## config.mk

```make
export PLATFORM = asap7
export DESIGN_NAME = conv3_window_ctrl
export DESIGN_NICKNAME = d
export VERILOG_FILES = /design/src/rtl/conv3_window_ctrl.sv
export SDC_FILE = /design/constraint.sdc
export NUM_CORES = 1
export LEC_CHECK = 0
export BUFFER_PORTS_ARGS = -buffer_cell BUFx2_ASAP7_75t_R
export CAP_MARGIN = 20
export CORE_UTILIZATION = 55
export CORNER = TC
export CTS_CLUSTER_DIAMETER = 20
export DETAILED_ROUTE_END_ITERATION = 10
export HOLD_SLACK_MARGIN = 15.0
export PLACE_DENSITY = 0.78
export SLEW_MARGIN = 20
export SYNTH_ARGS = -nofsm -noshare
export SYNTH_HDL_FRONTEND = slang
export SYNTH_SLANG_ARGS = --single-unit
```

## constraint.sdc

```tcl
# times in ps, capacitances in fF
create_clock -name CLK -period 280 [get_ports CLK]
set_clock_uncertainty 5 [all_clocks]
set_input_delay 28 -clock CLK [delete_from_list [all_inputs] [get_ports CLK]]
set_output_delay 28 -clock CLK [all_outputs]
set_load 0.5 [all_outputs]
```

## src/rtl/conv3_window_ctrl.sv

```systemverilog
// -----------------------------------------------------------------------------
// conv3_window_ctrl
//
// Frame-level controller for a 3x3 line-buffer window datapath. It accepts a
// raster-order pixel stream under a valid/ready handshake, drives the
// line-buffer shift enable and tracks the column/row position of every
// accepted pixel. Win_Valid is raised only when the 3x3 window holds a
// complete in-frame neighbourhood, so windows that span a row boundary, or
// that still contain stale pixels from a previous frame, never reach
// downstream.
//
// Optional feature (macro WIN_CENTER_COORD_EN): adds Win_Col / Win_Row, the
// registered window-center coordinates aligned with Win_Valid.
//
// Ports:
//   CLK        in   clock, rising edge
//   CLR        in   asynchronous active-high reset
//   Start      in   frame start request, sampled only in IDLE
//   Pix_Valid  in   upstream pixel present
//   Pix_Ready  out  controller accepts a pixel (combinational)
//   Shift_EN   out  line-buffer write/shift enable = Pix_Valid & Pix_Ready
//   Win_Valid  out  window outputs form a valid 3x3 window (registered)
//   Out_Ready  in   downstream consumes the window when Win_Valid & Out_Ready
//   Busy       out  high while a frame is in RUN or DRAIN
//   Frame_Done out  one-cycle pulse after the last window is consumed
//   Win_Col    out  window center column (WIN_CENTER_COORD_EN only)
//   Win_Row    out  window center row    (WIN_CENTER_COORD_EN only)
// -----------------------------------------------------------------------------
module conv3_window_ctrl #(
  parameter int IMG_Width  = 5,
  parameter int IMG_Height = 5,
  parameter int CW         = $clog2(IMG_Width),
  parameter int RW         = $clog2(IMG_Height)
) (
  input  logic          CLK,
  input  logic          CLR,
  input  logic          Start,
  input  logic          Pix_Valid,
  output logic          Pix_Ready,
  output logic          Shift_EN,
  output logic          Win_Valid,
  input  logic          Out_Ready,
  output logic          Busy,
  output logic          Frame_Done
`ifdef WIN_CENTER_COORD_EN
  ,
  output logic [CW-1:0] Win_Col,
  output logic [RW-1:0] Win_Row
`endif
);

  typedef enum logic [1:0] {
    ST_IDLE  = 2'd0,
    ST_RUN   = 2'd1,
    ST_DRAIN = 2'd2,
    ST_DONE  = 2'd3
  } state_t;

  localparam logic [CW-1:0] COL_LAST = CW'(IMG_Width - 1);
  localparam logic [RW-1:0] ROW_LAST = RW'(IMG_Height - 1);
  localparam logic [CW-1:0] COL_MIN  = CW'(2);
  localparam logic [RW-1:0] ROW_MIN  = RW'(2);

  state_t        state_r;
  state_t        state_nxt_s;
  logic [CW-1:0] col_r;
  logic [CW-1:0] col_nxt_s;
  logic [RW-1:0] row_r;
  logic [RW-1:0] row_nxt_s;
  logic          win_valid_r;
  logic          win_valid_nxt_s;

  logic          pix_ready_s;
  logic          accept_s;
  logic          col_last_s;
  logic          last_pix_s;
  logic          qual_s;

  // A pending window that downstream has not taken blocks shifting, since a
  // shift would overwrite the window data still being presented.
  assign pix_ready_s = (state_r == ST_RUN) && !(win_valid_r && !Out_Ready);
  assign accept_s    = Pix_Valid && pix_ready_s;
  assign col_last_s  = (col_r == COL_LAST);
  assign last_pix_s  = col_last_s && (row_r == ROW_LAST);
  // Accepts at Col<2 or Row<2 leave the window straddling a row wrap or
  // holding rows from before this frame, so only later positions qualify.
  assign qual_s      = accept_s && (col_r >= COL_MIN) && (row_r >= ROW_MIN);

  assign Pix_Ready  = pix_ready_s;
  assign Shift_EN   = accept_s;
  assign Win_Valid  = win_valid_r;
  assign Busy       = (state_r == ST_RUN) || (state_r == ST_DRAIN);
  assign Frame_Done = (state_r == ST_DONE);

  // Next-state, position counters and window-valid qualification.
  always_comb begin
    state_nxt_s     = state_r;
    col_nxt_s       = col_r;
    row_nxt_s       = row_r;
    win_valid_nxt_s = win_valid_r;
    case (state_r)
      ST_IDLE: begin
        if (Start) begin
          state_nxt_s     = ST_RUN;
          col_nxt_s       = {CW{1'b0}};
          row_nxt_s       = {RW{1'b0}};
          win_valid_nxt_s = 1'b0;
        end else begin
          state_nxt_s     = ST_IDLE;
        end
      end
      ST_RUN: begin
        if (accept_s) begin
          if (last_pix_s) begin
            // Counters are parked at the origin rather than letting Row
            // step past the frame height.
            state_nxt_s = ST_DRAIN;
            col_nxt_s   = {CW{1'b0}};
            row_nxt_s   = {RW{1'b0}};
          end else if (col_last_s) begin
            col_nxt_s   = {CW{1'b0}};
            row_nxt_s   = row_r + RW'(1);
          end else begin
            col_nxt_s   = col_r + CW'(1);
          end
        end else begin
          state_nxt_s = ST_RUN;
        end
        // A consume in the same cycle as a qualifying accept keeps the
        // strobe high so windows can stream back to back.
        if (qual_s) begin
          win_valid_nxt_s = 1'b1;
        end else if (Out_Ready) begin
          win_valid_nxt_s = 1'b0;
        end else begin
          win_valid_nxt_s = win_valid_r;
        end
      end
      ST_DRAIN: begin
        if (!win_valid_r || Out_Ready) begin
          state_nxt_s     = ST_DONE;
          win_valid_nxt_s = 1'b0;
        end else begin
          state_nxt_s     = ST_DRAIN;
        end
      end
      ST_DONE: begin
        state_nxt_s = ST_IDLE;
      end
      default: begin
        state_nxt_s     = ST_IDLE;
        col_nxt_s       = {CW{1'b0}};
        row_nxt_s       = {RW{1'b0}};
        win_valid_nxt_s = 1'b0;
      end
    endcase
  end

  // State, counter and window-valid registers.
  always_ff @(posedge CLK or posedge CLR) begin
    if (CLR) begin
      state_r     <= ST_IDLE;
      col_r       <= {CW{1'b0}};
      row_r       <= {RW{1'b0}};
      win_valid_r <= 1'b0;
    end else begin
      state_r     <= state_nxt_s;
      col_r       <= col_nxt_s;
      row_r       <= row_nxt_s;
      win_valid_r <= win_valid_nxt_s;
    end
  end

`ifdef WIN_CENTER_COORD_EN
  logic [CW-1:0] win_col_r;
  logic [RW-1:0] win_row_r;

  // Window center is one pixel up and left of the qualifying accept; the
  // value is only loaded with a new window, so it holds through a stall.
  always_ff @(posedge CLK or posedge CLR) begin
    if (CLR) begin
      win_col_r <= {CW{1'b0}};
      win_row_r <= {RW{1'b0}};
    end else if (qual_s) begin
      win_col_r <= col_r - CW'(1);
      win_row_r <= row_r - RW'(1);
    end else begin
      win_col_r <= win_col_r;
      win_row_r <= win_row_r;
    end
  end

  assign Win_Col = win_col_r;
  assign Win_Row = win_row_r;
`endif

endmodule

```

== Yosys cells after proc, flatten, opt, wreduce, memory -nomap -nowiden ==
Index checks and enable logic that the tools add are counted.

* Register bits: 9
* Word-level logic and storage cells: 55

* Add/subtract/negate cells: 2
* $lt $le $gt $ge: 2
* Equality and inequality tests: 11
* Multiplexer cells: 19
* Reduce and logical (&&, ||, !) cells: 17

{| class="wikitable"
|+ Operators by type and width
! kind !! count
|-
| 2-to-1 mux 3 bit || 7
|-
| case mux 3 bit (2 select lines) || 2
|-
| inequality test 3 bit, second input constant || 3
|-
| case mux 2 bit (4 select lines) || 1
|-
| AND reduction 4 bit || 2
|-
| adder 3 x 1 -> 3 bit, second input constant || 2
|-
| equality test 3 bit, second input constant || 2
|-
| greater-or-equal comparator 3 x 2 -> 1 bit, second input constant || 2
|-
| logical AND 1 bit || 6
|-
| 2-to-1 mux 1 bit || 6
|-
| equality test 2 bit, second input constant || 2
|-
| 2-to-1 mux 2 bit || 2
|-
| inequality test 2 bit, second input constant || 2
|-
| zero test 1 bit || 3
|-
| case mux 1 bit (3 select lines) || 1
|-
| AND reduction 3 bit || 1
|-
| nonzero test 3 bit || 1
|-
| equality test 2 x 1 -> 1 bit, second input constant || 1
|-
| zero test 2 bit || 1
|-
| logical OR 1 bit || 2
|-
| inequality test 2 x 1 -> 1 bit, second input constant || 1
|-
| nonzero test 2 bit || 1
|}

== Logic depth before layout (Yosys ltp) ==
Gate-level depths: netlist of the first run.

* Depth after elaboration: 9
* Depth in mapped cells: 6

== Worst setup path after synthesis of the first run ==
OpenSTA, ideal clock, no wires.

* Path type: reg-to-reg
* Start: register col_r[0]
* End: register row_r[1]
* Arrival time: 187.5 ps
* Path slack: 59.2 ps
* Cell stages (with the launch flop): 5
* Buffers on the path: 0
* Clock period less this slack: 220.8 ps
* Cell sequence: DFFASRHQNx1 > INVx1 > OR3x1 > OR4x1 > OAI21x1

* Longest elaborated chain between the ends: 5
* Elaborated cells on any way between the ends: 7
* Those cells by class: 2 x eq/ne; 3 x mux; 2 x reduce/logical

{| class="wikitable"
|+ Ends and longest elaborated chain
! item !! line !! text
|-
| from (decl) || 66 || <nowiki>logic [CW-1:0] col_r;</nowiki>
|-
| from (signal assigned) || 163 || <nowiki>col_r <= {CW{1'b0}};</nowiki>
|-
| from (signal assigned) || 168 || <nowiki>col_r <= col_nxt_s;</nowiki>
|-
| equality test 3 bit * || 83 || <nowiki>assign col_last_s = (col_r == COL_LAST);</nowiki>
|-
| logical AND 1 bit || 84 || <nowiki>assign last_pix_s = col_last_s && (row_r == ROW_LAST);</nowiki>
|-
| 2-to-1 mux 3 bit || 114 || <nowiki>if (last_pix_s) begin</nowiki>
|-
| 2-to-1 mux 3 bit || 113 || <nowiki>if (accept_s) begin</nowiki>
|-
| case mux 3 bit (2 select lines) || 101 || <nowiki>case (state_r)</nowiki>
|-
| to (signal assigned) || 164 || <nowiki>row_r <= {RW{1'b0}};</nowiki>
|-
| to (signal assigned) || 169 || <nowiki>row_r <= row_nxt_s;</nowiki>
|-
| to (decl) || 68 || <nowiki>logic [RW-1:0] row_r;</nowiki>
|}

Every way passes the cells marked *; elsewhere a longest branch is shown, timed or not. The select of a mux whose other input is x is not followed.
A chain may end at the register's enable or synchronous reset.

== Worst setup path after layout of the first run ==
* Start: register state_r[1]
* End: output port Busy

* Longest elaborated chain between the ends: 2
* Elaborated cells on any way between the ends: 3
* Those cells by class: 2 x eq/ne; 1 x reduce/logical

{| class="wikitable"
|+ Ends and longest elaborated chain
! item !! line !! text
|-
| from (decl) || 64 || <nowiki>state_t state_r;</nowiki>
|-
| from (signal assigned) || 167 || <nowiki>state_r <= state_nxt_s;</nowiki>
|-
| equality test 2 x 1 -> 1 bit or equality test 2 bit (tied branches) || 92 || <nowiki>assign Busy = (state_r == ST_RUN) || (state_r == ST_DRAIN);</nowiki>
|-
| logical OR 1 bit * || 92 ||
|-
| to (decl) || 43 || <nowiki>output logic Busy,</nowiki>
|}

Every way passes the cells marked *; elsewhere a longest branch is shown, timed or not.

==> results of run 1 <==
path summary, 6_finish.rpt:
path / startpoint / slack, ps / endpoint
max in group asynchronous: CLR / 218 / col_r[2]
min reg2reg: Win_Valid / 61 / Win_Valid
max reg2reg: state_r[0] / 49 / col_r[1]
max: state_r[1] / 19 / Busy
min in group CLK: Out_Ready / 32 / Win_Valid
min: CLR / 31 / Win_Valid
cells in the mapped netlist:
library cell  count  area (sq um)
NAND3x2           1         0.292
NAND2x1           2         0.175
TIEHIx1           1        0.0437
OR3x1             2         0.175
AO32x1            2         0.233
BUFx6f            1         0.146
OR4x1             2         0.204
OR5x1             1         0.117
BUFx2             1        0.0729
DFFASRHQNx1       9          3.41
NOR2x1            1        0.0875
INVx1             9         0.394
XOR2x2            2         0.321
AND2x4            1         0.146
AND3x1            6         0.525
OA21x2            3         0.306
AO221x1           2         0.292
AND4x1            1         0.102
BUFx3             1        0.0875
AO33x2            1         0.146
OA211x2           5         0.583
AO21x1            6         0.525
OAI21x1           5         0.583
AO21x2            1         0.102
INVx2             2         0.117
AND2x2            2         0.175
metal layers:
metal,vias to the layer above,part of all wire,track usage
M2,393,0.35,0.130
M6,0,0,0
M5,0,0.030,0.0194
M3,51,0.50,0.123
M7,-,0,0
M4,8,0.12,0.0201
M1,287,-,-
critical path, delay by kind of cell, from the launching register on:
| kind | cells | cell delay (ps) |
|---|---|---|
| xor gates and xnor gates | 1 | 36 |
| buffers and inverters | 2 | 60 |
| DFF | 1 | 93 |
power by group:
part           switching, W  internal [W]  total [W]
clock             0.0000136     0.0000144  0.0000281
combinational     0.0000530     0.0000633   0.000116
sequential        0.0000231     0.0000512  0.0000743
metrics by stage:
step | power [W] | cell area, sq um | cells | hold WS [ps]
final | 0.000219 | 11.5 | 120 | 30.9
after global routing | 0.000227 | 11.5 | 120 | 32.3
after CTS | 0.000218 | 11.5 | 120 | 31.4
after detailed placement | 0.000190 | 11.1 | 114 | 43.2
after global placement | 0.000189 | 11.1 | 114 | 42.3
after floorplan | 0.000174 | 9.71 | 78 | 20.6
flip-flops by register name, summed over array words and instances (netlist names):
register and flops:
Win_Valid 1, col_r 3, row_r 3, state_r 2
kinds of logic (layout without fill, tap and decap cells):
kind of cell / Yosys count / after routing
flops: 9 / 9
buf+inv: 14 / 28
simple gates: 19 / 19
compound gates: 25 / 25
other cells: 1 / 9
xor+xnor: 2 / 2
area by class of cell:
cell class                      count  area [sq um]
Inverter                           11         0.510
Multi-Input combinational cell     46          5.09
Fill cell                          81          3.82
Sequential cell                     9          3.41
Timing Repair Buffer               13         0.977
Tap cell                           28         0.816
Tie cell                            9         0.394
Clock buffer                        4         0.292
==> results_dict.tcl, run 1 <==
set metrics [dict create \
    dieWidth_um 6.13 \
    clk_pin_slew_ps 19 \
    max_freq_mhz 3830 \
    cp-start-kind "flop" \
    die_area_sq_um 37.5 \
    reg2reg_depth 4 \
    h-tree-depth 1 \
    grt-ovfl-total 0 \
    synthAdderAreaFrac 0 \
    critPathMaxStageDelay_ps 93 \
    drt_iter0_drc 14 \
    initial_core_util 0.611 \
    placementRows 14 \
    ctsHoldBuffers 2 \
    grt_pass1_wl_um 282 \
    synth_area_sq_um 9.36 \
    track_usage 0.0600 \
    rsz0062_at_grt "false" \
    root_buffer "BUFx2" \
    cts.path.max_buffers 2 \
    synthXorXnorAreaFrac 0.0343 \
    grt_max_degree 10 \
    synth_compound_area_frac 0.296 \
    cp.arrival_ps 228 \
    final_common_cell "BUFx2" \
    grt_pass1_vias 675 \
    final_nets 98 \
    ant_nets 0 \
    endpoint_kind "primary output" \
    peakVddDrop_mv 4.81 \
    p_per_area_mw_per_mm2 19000 \
    crit_chain "BUFx3 > XOR2x2 > BUFx2" \
    vias_per_cell 6.16 \
    cts_tree "done" \
    core_area_sq_um 15.3 \
    place_ws_ps 47.8 \
    cp_slowest_cell "DFFASRHQNx1" \
    drive_above_1_share 0.380 \
    syn_to_final_growth_pct 22.7 \
    avgSynthCellArea_sq_um 0.134 \
    final_cell_mix "BUFx2, DFFASRHQNx1, TIEHIx1, INVx1" \
    place_congestion 0.518 \
    period_share 0.933 \
    route.m3.wl_um 82 \
    cts-resized-gates 0 \
    min_period_ps 261 \
    clk-insertion-delay-late_ps 39 \
    wl_per_cell_um 1.38 \
    status "completed" \
    tightest_slew_ps 83.5 \
    synth_warnings 1 \
    via_count 739 \
    tns_ps 0 \
    routed_wl_um 165 \
    synth_cell_types 26 \
    yosys.area_share.simple 0.213 \
    hp-class "in2async" \
    boundaryPins 10 \
    worst_ep_required_time_ps 247 \
    critPathKind "reg2out" \
    ys_ff_latch 9 \
    wl_m4_um 20 \
    setup_viol 0 \
    slew_violations 0 \
    drv_cap 0 \
    slew_headroom 0.739 \
    dr.pass1.iters 3 \
    hpwl_um 127 \
    power.leakage_nw 7.99 \
    diodes 0 \
    crit_fanout 8 \
    ys_seq_area_frac 0.364 \
    syn_inst 70 \
    die_h_um 6.13 \
    portBuffers 9 \
    hold_viol 0 \
    cts_sinks 9 \
    cts_buffers 3 \
    wl_m2_um 57 \
    post-route-drc-count 0 \
    synth_comb_area_leader "compound AO/OA/AOI/OAI gates" \
    final_util 0.750 \
    finalWorstSetupSlack_ps 18.7 \
    cts_setup_buffers 0 \
]
Note: power is estimated with default switching activity, not from simulation.
==> run 2: changes to the inputs <==
- CORE_AREA: not set -> 1 1 5.1 5.3
- CORE_UTILIZATION: 55 -> not set
- DIE_AREA: not set -> 0 0 6.1 6.3
- PLACE_DENSITY: 0.78 -> 0.81
- clock period: 280 -> 340 ps (I/O delays scaled with it)
==> run 2 against run 1 <==
Worst hold slack got worse by 11 ps. Non-clock buffer count down 3. Die area rose by 2.4%. Critical path depth is the same. Global-route usage up 0.055 points. First-iteration DRC count grew 71%. Flip-flop and latch count did not move. Total power down 19%. Setup slack better by 37 ps. Register-to-register slack improved by 42 ps. Count of clock-buffer cells in the layout unchanged.
==> results_dict.tcl, run 2 (synthesis gave the netlist of run 1 again) <==
set metrics [dict create \
    grt-ovfl-total 0 \
    dr.pass1.iters 3 \
    grt_pass1_vias 709 \
    dieWidth_um 6.10 \
    cts-resized-gates 0 \
    post-route-drc-count 0 \
    tns_ps 0 \
    dp.cells 114 \
    cts_setup_buffers 0 \
    peakVddDrop_mv 3.68 \
    clk-insertion-delay-late_ps 39 \
    endpoint_kind "primary output" \
    crit_fanout 15 \
    via_count 756 \
    cts_sinks 9 \
    layout.cells.non_filler 119 \
    hpwl_um 130 \
    grt_max_degree 16 \
    cts_tree "done" \
    boundaryPins 10 \
    reg2reg_to "row_r[2]" \
    min_period_ps 284 \
    root_buffer "BUFx2" \
    slew_headroom 0.592 \
    wl_per_cell_um 1.46 \
    placed_cell_area_sq_um 10.9 \
    fillers 86 \
    portBuffers 9 \
    final_nets 95 \
    drt_iter0_drc 24 \
    diodes 0 \
    grt_pass1_wl_um 292 \
    status "completed" \
    routed_wl_um 174 \
    final_cell_mix "BUFx2, DFFASRHQNx1, TIEHIx1, INVx1" \
    track_usage 0.0606 \
    design_area_sq_um 11.3 \
    hold_viol 0 \
    slew_violations 0 \
    power.leakage_nw 7.60 \
    reg2reg_depth 4 \
    syn_to_final_growth_pct 20.7 \
    hp-class "in2async" \
    place_congestion 0.480 \
    core_area_sq_um 16.4 \
    setup_viol 0 \
    cts.path.max_buffers 2 \
    reg2reg_from "state_r[0]" \
    tightest_slew_ps 130 \
    drv_cap 0 \
    p_per_area_mw_per_mm2 15700 \
    final_common_cell "BUFx2" \
    drive_above_1_share 0.360 \
    vias_per_cell 6.35 \
    cts_buffers 3 \
    critPathKind "reg2out" \
    clk_pin_slew_ps 18 \
    period_share 0.836 \
    placementRows 15 \
    endpoint "Shift_EN" \
    ant_nets 0 \
    cp-start-kind "flop" \
    cp.arrival_ps 245 \
    max_freq_mhz 3520 \
    rrSetupSlack_ps 91 \
    h-tree-depth 1 \
    initial_core_util 0.571 \
    die_area_sq_um 38.4 \
    rsz0062_at_grt "false" \
    top_regs "col_r x3, row_r x3, state_r x2" \
    startpoint "state_r[1]" \
    worst_ep_required_time_ps 301 \
    die_h_um 6.30 \
]
## run 2: cell count changes in the layout (fill, tap and decap cells not counted)
cell   change
BUFx2      -1
BUFx3      -2
## run 2: worst min path at each step
| stage | end |
|---|---|
| 3_3_place_gp | row_r[0] |
| 5_1_grt | row_r[2] |
| 6_report | row_r[1] |
| 2_1_floorplan | Win_Valid |
| 4_1_cts | row_r[1] |
| 3_5_place_dp | row_r[2] |
## run 2: repair_timing
item | in CTS | in global routing
hold endpoints to repair | 9 | 0
hold buffers | 1 | 0
endpoints found under the setup margin | 0 | 0
## run 2: worst max-delay path, cell delays in order, from the launching register on
cell and delay, ps:
DFFASRHQNx1 111, NAND3x2 50, INVx2 19, BUFx2 23
## run 2: power by group
| group | internal [W] | switching (W) | leakage [nW] |
|---|---|---|---|
| Sequential | 0.0000422 | 0.0000216 | 1.45 |
| Combinational | 0.0000498 | 0.0000413 | 5.88 |
| Clock | 0.0000119 | 0.0000111 | 0.273 |
## run 2: metal layers
layer | vias to the layer above | routed length (um) | global-route usage
M1 | 281 | - | -
M2 | 418 | 59 | 0.129
M3 | 48 | 90 | 0.118
M4 | 9 | 17 | 0.0183
M5 | 0 | 7 | 0.0316
M6 | 0 | 0 | 0
M7 | - | 0 | 0
## run 2: cell type report
cell class | instances | area [sq um] | share of cell area
multi-input cells | 46 | 5.09 | 0.450
flip-flops and latches | 9 | 3.41 | 0.302
well taps | 30 | 0.875 | 0.0774
repair buffers | 10 | 0.729 | 0.0645
inverters | 11 | 0.510 | 0.0452
tie cells | 9 | 0.394 | 0.0348
clock buffers | 4 | 0.292 | 0.0258
## run 2: through the flow
stage                     setup slack, ps  hold WS, ps   util  total power [W]
after CTS                            55.7         20.3  0.689         0.000177
after floorplan                       119         26.6      -         0.000143
after detailed placement             92.7         48.8  0.667         0.000154
after global placement               97.1         48.7  0.667         0.000153
final                                55.7         20.2  0.689         0.000178
after global routing                 46.8         22.0  0.689         0.000184
==> run 3: changes to the inputs <==
- ABC_AREA: not set -> 1
- CORE_AREA: 1 1 5.1 5.3 -> not set
- CORE_UTILIZATION: not set -> 50
- DIE_AREA: 0 0 6.1 6.3 -> not set
- PLACE_DENSITY: 0.81 -> 0.75
- clock period: 340 -> 250 ps (I/O delays scaled with it)
==> run 3 against run 2 <==
Utilization up 1.1 points. Total power increased by 77%. Critical path depth is 1 higher. Final cell count grew 23%. Critical path type unchanged. Largest cell class unchanged. Highest routed layer unchanged.
==> results_dict.tcl, run 3 <==
set metrics [dict create \
    rsz0062_at_grt "false" \
    drive_above_1_share 0.333 \
    max_freq_mhz 4200 \
    synth_warnings 1 \
    endpoint_kind "primary output" \
    cts_sinks 9 \
    avgSynthCellArea_sq_um 0.127 \
    top_regs "col_r x3, row_r x3, state_r x2" \
    grt-ovfl-total 0 \
    synth_most_common_cell "NAND2x1" \
    critPathKind "reg2out" \
    ys_seq_area_frac 0.341 \
    cp.arrival_ps 208 \
    min_period_ps 238 \
    routed_wl_um 184 \
    h-tree-depth 1 \
    place_congestion 0.481 \
    slew_violations 0 \
    reg2reg_from "state_r[0]" \
    final_cell_mix "NAND2x1, BUFx2, INVx1, BUFx3, OAI21x1" \
    clk_pin_slew_ps 18 \
    initial_core_util 0.524 \
    track_usage 0.0615 \
    cp-start-kind "flop" \
    syn_to_final_growth_pct 33.6 \
    vias_per_cell 4.97 \
    synth_top_area_cell "DFFASRHQNx1" \
    synth_area_sq_um 10.0 \
    grt_pass1_vias 749 \
    die_area_sq_um 41.9 \
    period_share 0.952 \
    synth_cell_types 20 \
    tightest_slew_ps 78.5 \
    root_buffer "BUFx2" \
    crit_fanout 4 \
    placementRows 16 \
    power.leakage_nw 9.43 \
    hpwl_um 144 \
    synth_area_leaders "DFFASRHQNx1, NAND2x1, OAI21x1, NOR2x1, INVx1" \
    grt_pass1_wl_um 320 \
    grt_max_degree 10 \
    synth_top_area_frac 0.341 \
    status "completed" \
    cts_tree "done" \
    portBuffers 9 \
    post-route-drc-count 0 \
    slew_headroom 0.755 \
    hold_start "Start" \
    via_count 726 \
    cts_buffers 3 \
    synth-async-reset-ratio 1.00 \
    dr.pass1.iters 2 \
    startpoint "state_r[0]" \
    peakVddDrop_mv 6.68 \
    cts-resized-gates 0 \
    diodes 0 \
    final_nets 120 \
    cts.path.max_buffers 2 \
    tns_ps 0 \
    drt_iter0_drc 4 \
    core_area_sq_um 19.1 \
    clk-insertion-delay-late_ps 39 \
    setup_viol 0 \
    ys_ff_latch 9 \
    synth_ff_type "DFFASRHQNx1" \
    dieWidth_um 6.48 \
    wl_per_cell_um 1.26 \
    hold_viol 0 \
    finalPower_w 0.000314 \
    p_per_area_mw_per_mm2 23500 \
    ant_nets 0 \
    syn_inst 79 \
    die_h_um 6.48 \
    boundaryPins 10 \
    synth_common_cells "NAND2x1, INVx1, OAI21x1, DFFASRHQNx1, NOR2x1" \
    hp-class "in2reg" \
    worst_ep_required_time_ps 220 \
    drv_cap 0 \
]
run 3: layout make-up:
class | count | area, sq um
Sequential cell | 9 | 3.41
Timing Repair Buffer | 24 | 1.94
Inverter | 15 | 0.685
Tap cell | 32 | 0.933
Clock buffer | 4 | 0.292
Multi-Input combinational cell | 53 | 5.73
Tie cell | 9 | 0.394
Fill cell | 113 | 5.74
run 3: worst max-delay path, cell delays in order, from the launching register on:
cell and delay (ps):
DFFASRHQNx1 77, NOR2x1 34, NAND2x2 22, NOR2x2 14
BUFx2 22
run 3: logic make-up after synthesis:
group / count (synthesis) / synth area share
AOI/OAI and AO/OA: 17 / 0.199
xor gates and xnor gates: 2 / 0.0320
buffers and inverters: 16 / 0.0830
DFF: 9 / 0.341
other: 1 / 0.00437
and+or+nand+nor: 34 / 0.341
run 3: power by group:
part           total [W]  switching (W)  internal, W  leakage, nW
registers      0.0000740      0.0000186    0.0000554         1.39
clock network  0.0000311      0.0000149    0.0000161        0.273
logic           0.000209       0.000118    0.0000910         7.77
total           0.000314       0.000152     0.000163         9.43
run 3: path summary, 6_finish.rpt:
| check | endpoint | depth (start not counted) | slack, ps |
|---|---|---|---|
| setup / recovery | Shift_EN | 4 | 12 |
| hold / removal | Win_Valid | 4 | 17 |
| setup reg to reg | row_r[2] | 6 | 15 |
| hold reg to reg | col_r[1] | 2 | 75 |
| max in group asynchronous | row_r[1] | 4 | 190 |
| min in group asynchronous | Win_Valid | 4 | 28 |
run 3: what timing repair did:
| item | CTS | global route |
|---|---|---|
| pin swaps | 0 | 1 |
| hold endpoints to repair | 9 | 0 |
| setup endpoints to repair | 1 | 1 |
| hold buffers | 2 | 0 |
| setup buffers | 2 | 4 |
run 3: through the flow:
stage	hold WS [ps]	cell area (sq um)	instances	util	worst slack (ps)
after global routing	17.8	13.4	146	0.700	4.44
final	17.2	13.4	146	0.700	12.0
after detailed placement	39.6	12.4	134	0.649	13.4
after CTS	16.7	13.0	142	0.681	1.31
after floorplan	17.6	10.4	87	-	20.3
after global placement	38.9	12.4	134	0.649	18.4
run 3: per-layer routing:
metal | vias up | wire [um] | track usage | part of all wire
M3 | 32 | 103 | 0.133 | 0.56
M2 | 383 | 59 | 0.118 | 0.32
M5 | 0 | 5 | 0.0297 | 0.027
M4 | 7 | 15 | 0.0190 | 0.082
M1 | 304 | - | - | -
M7 | - | 0 | 0 | 0
M6 | 0 | 0 | 0 | 0
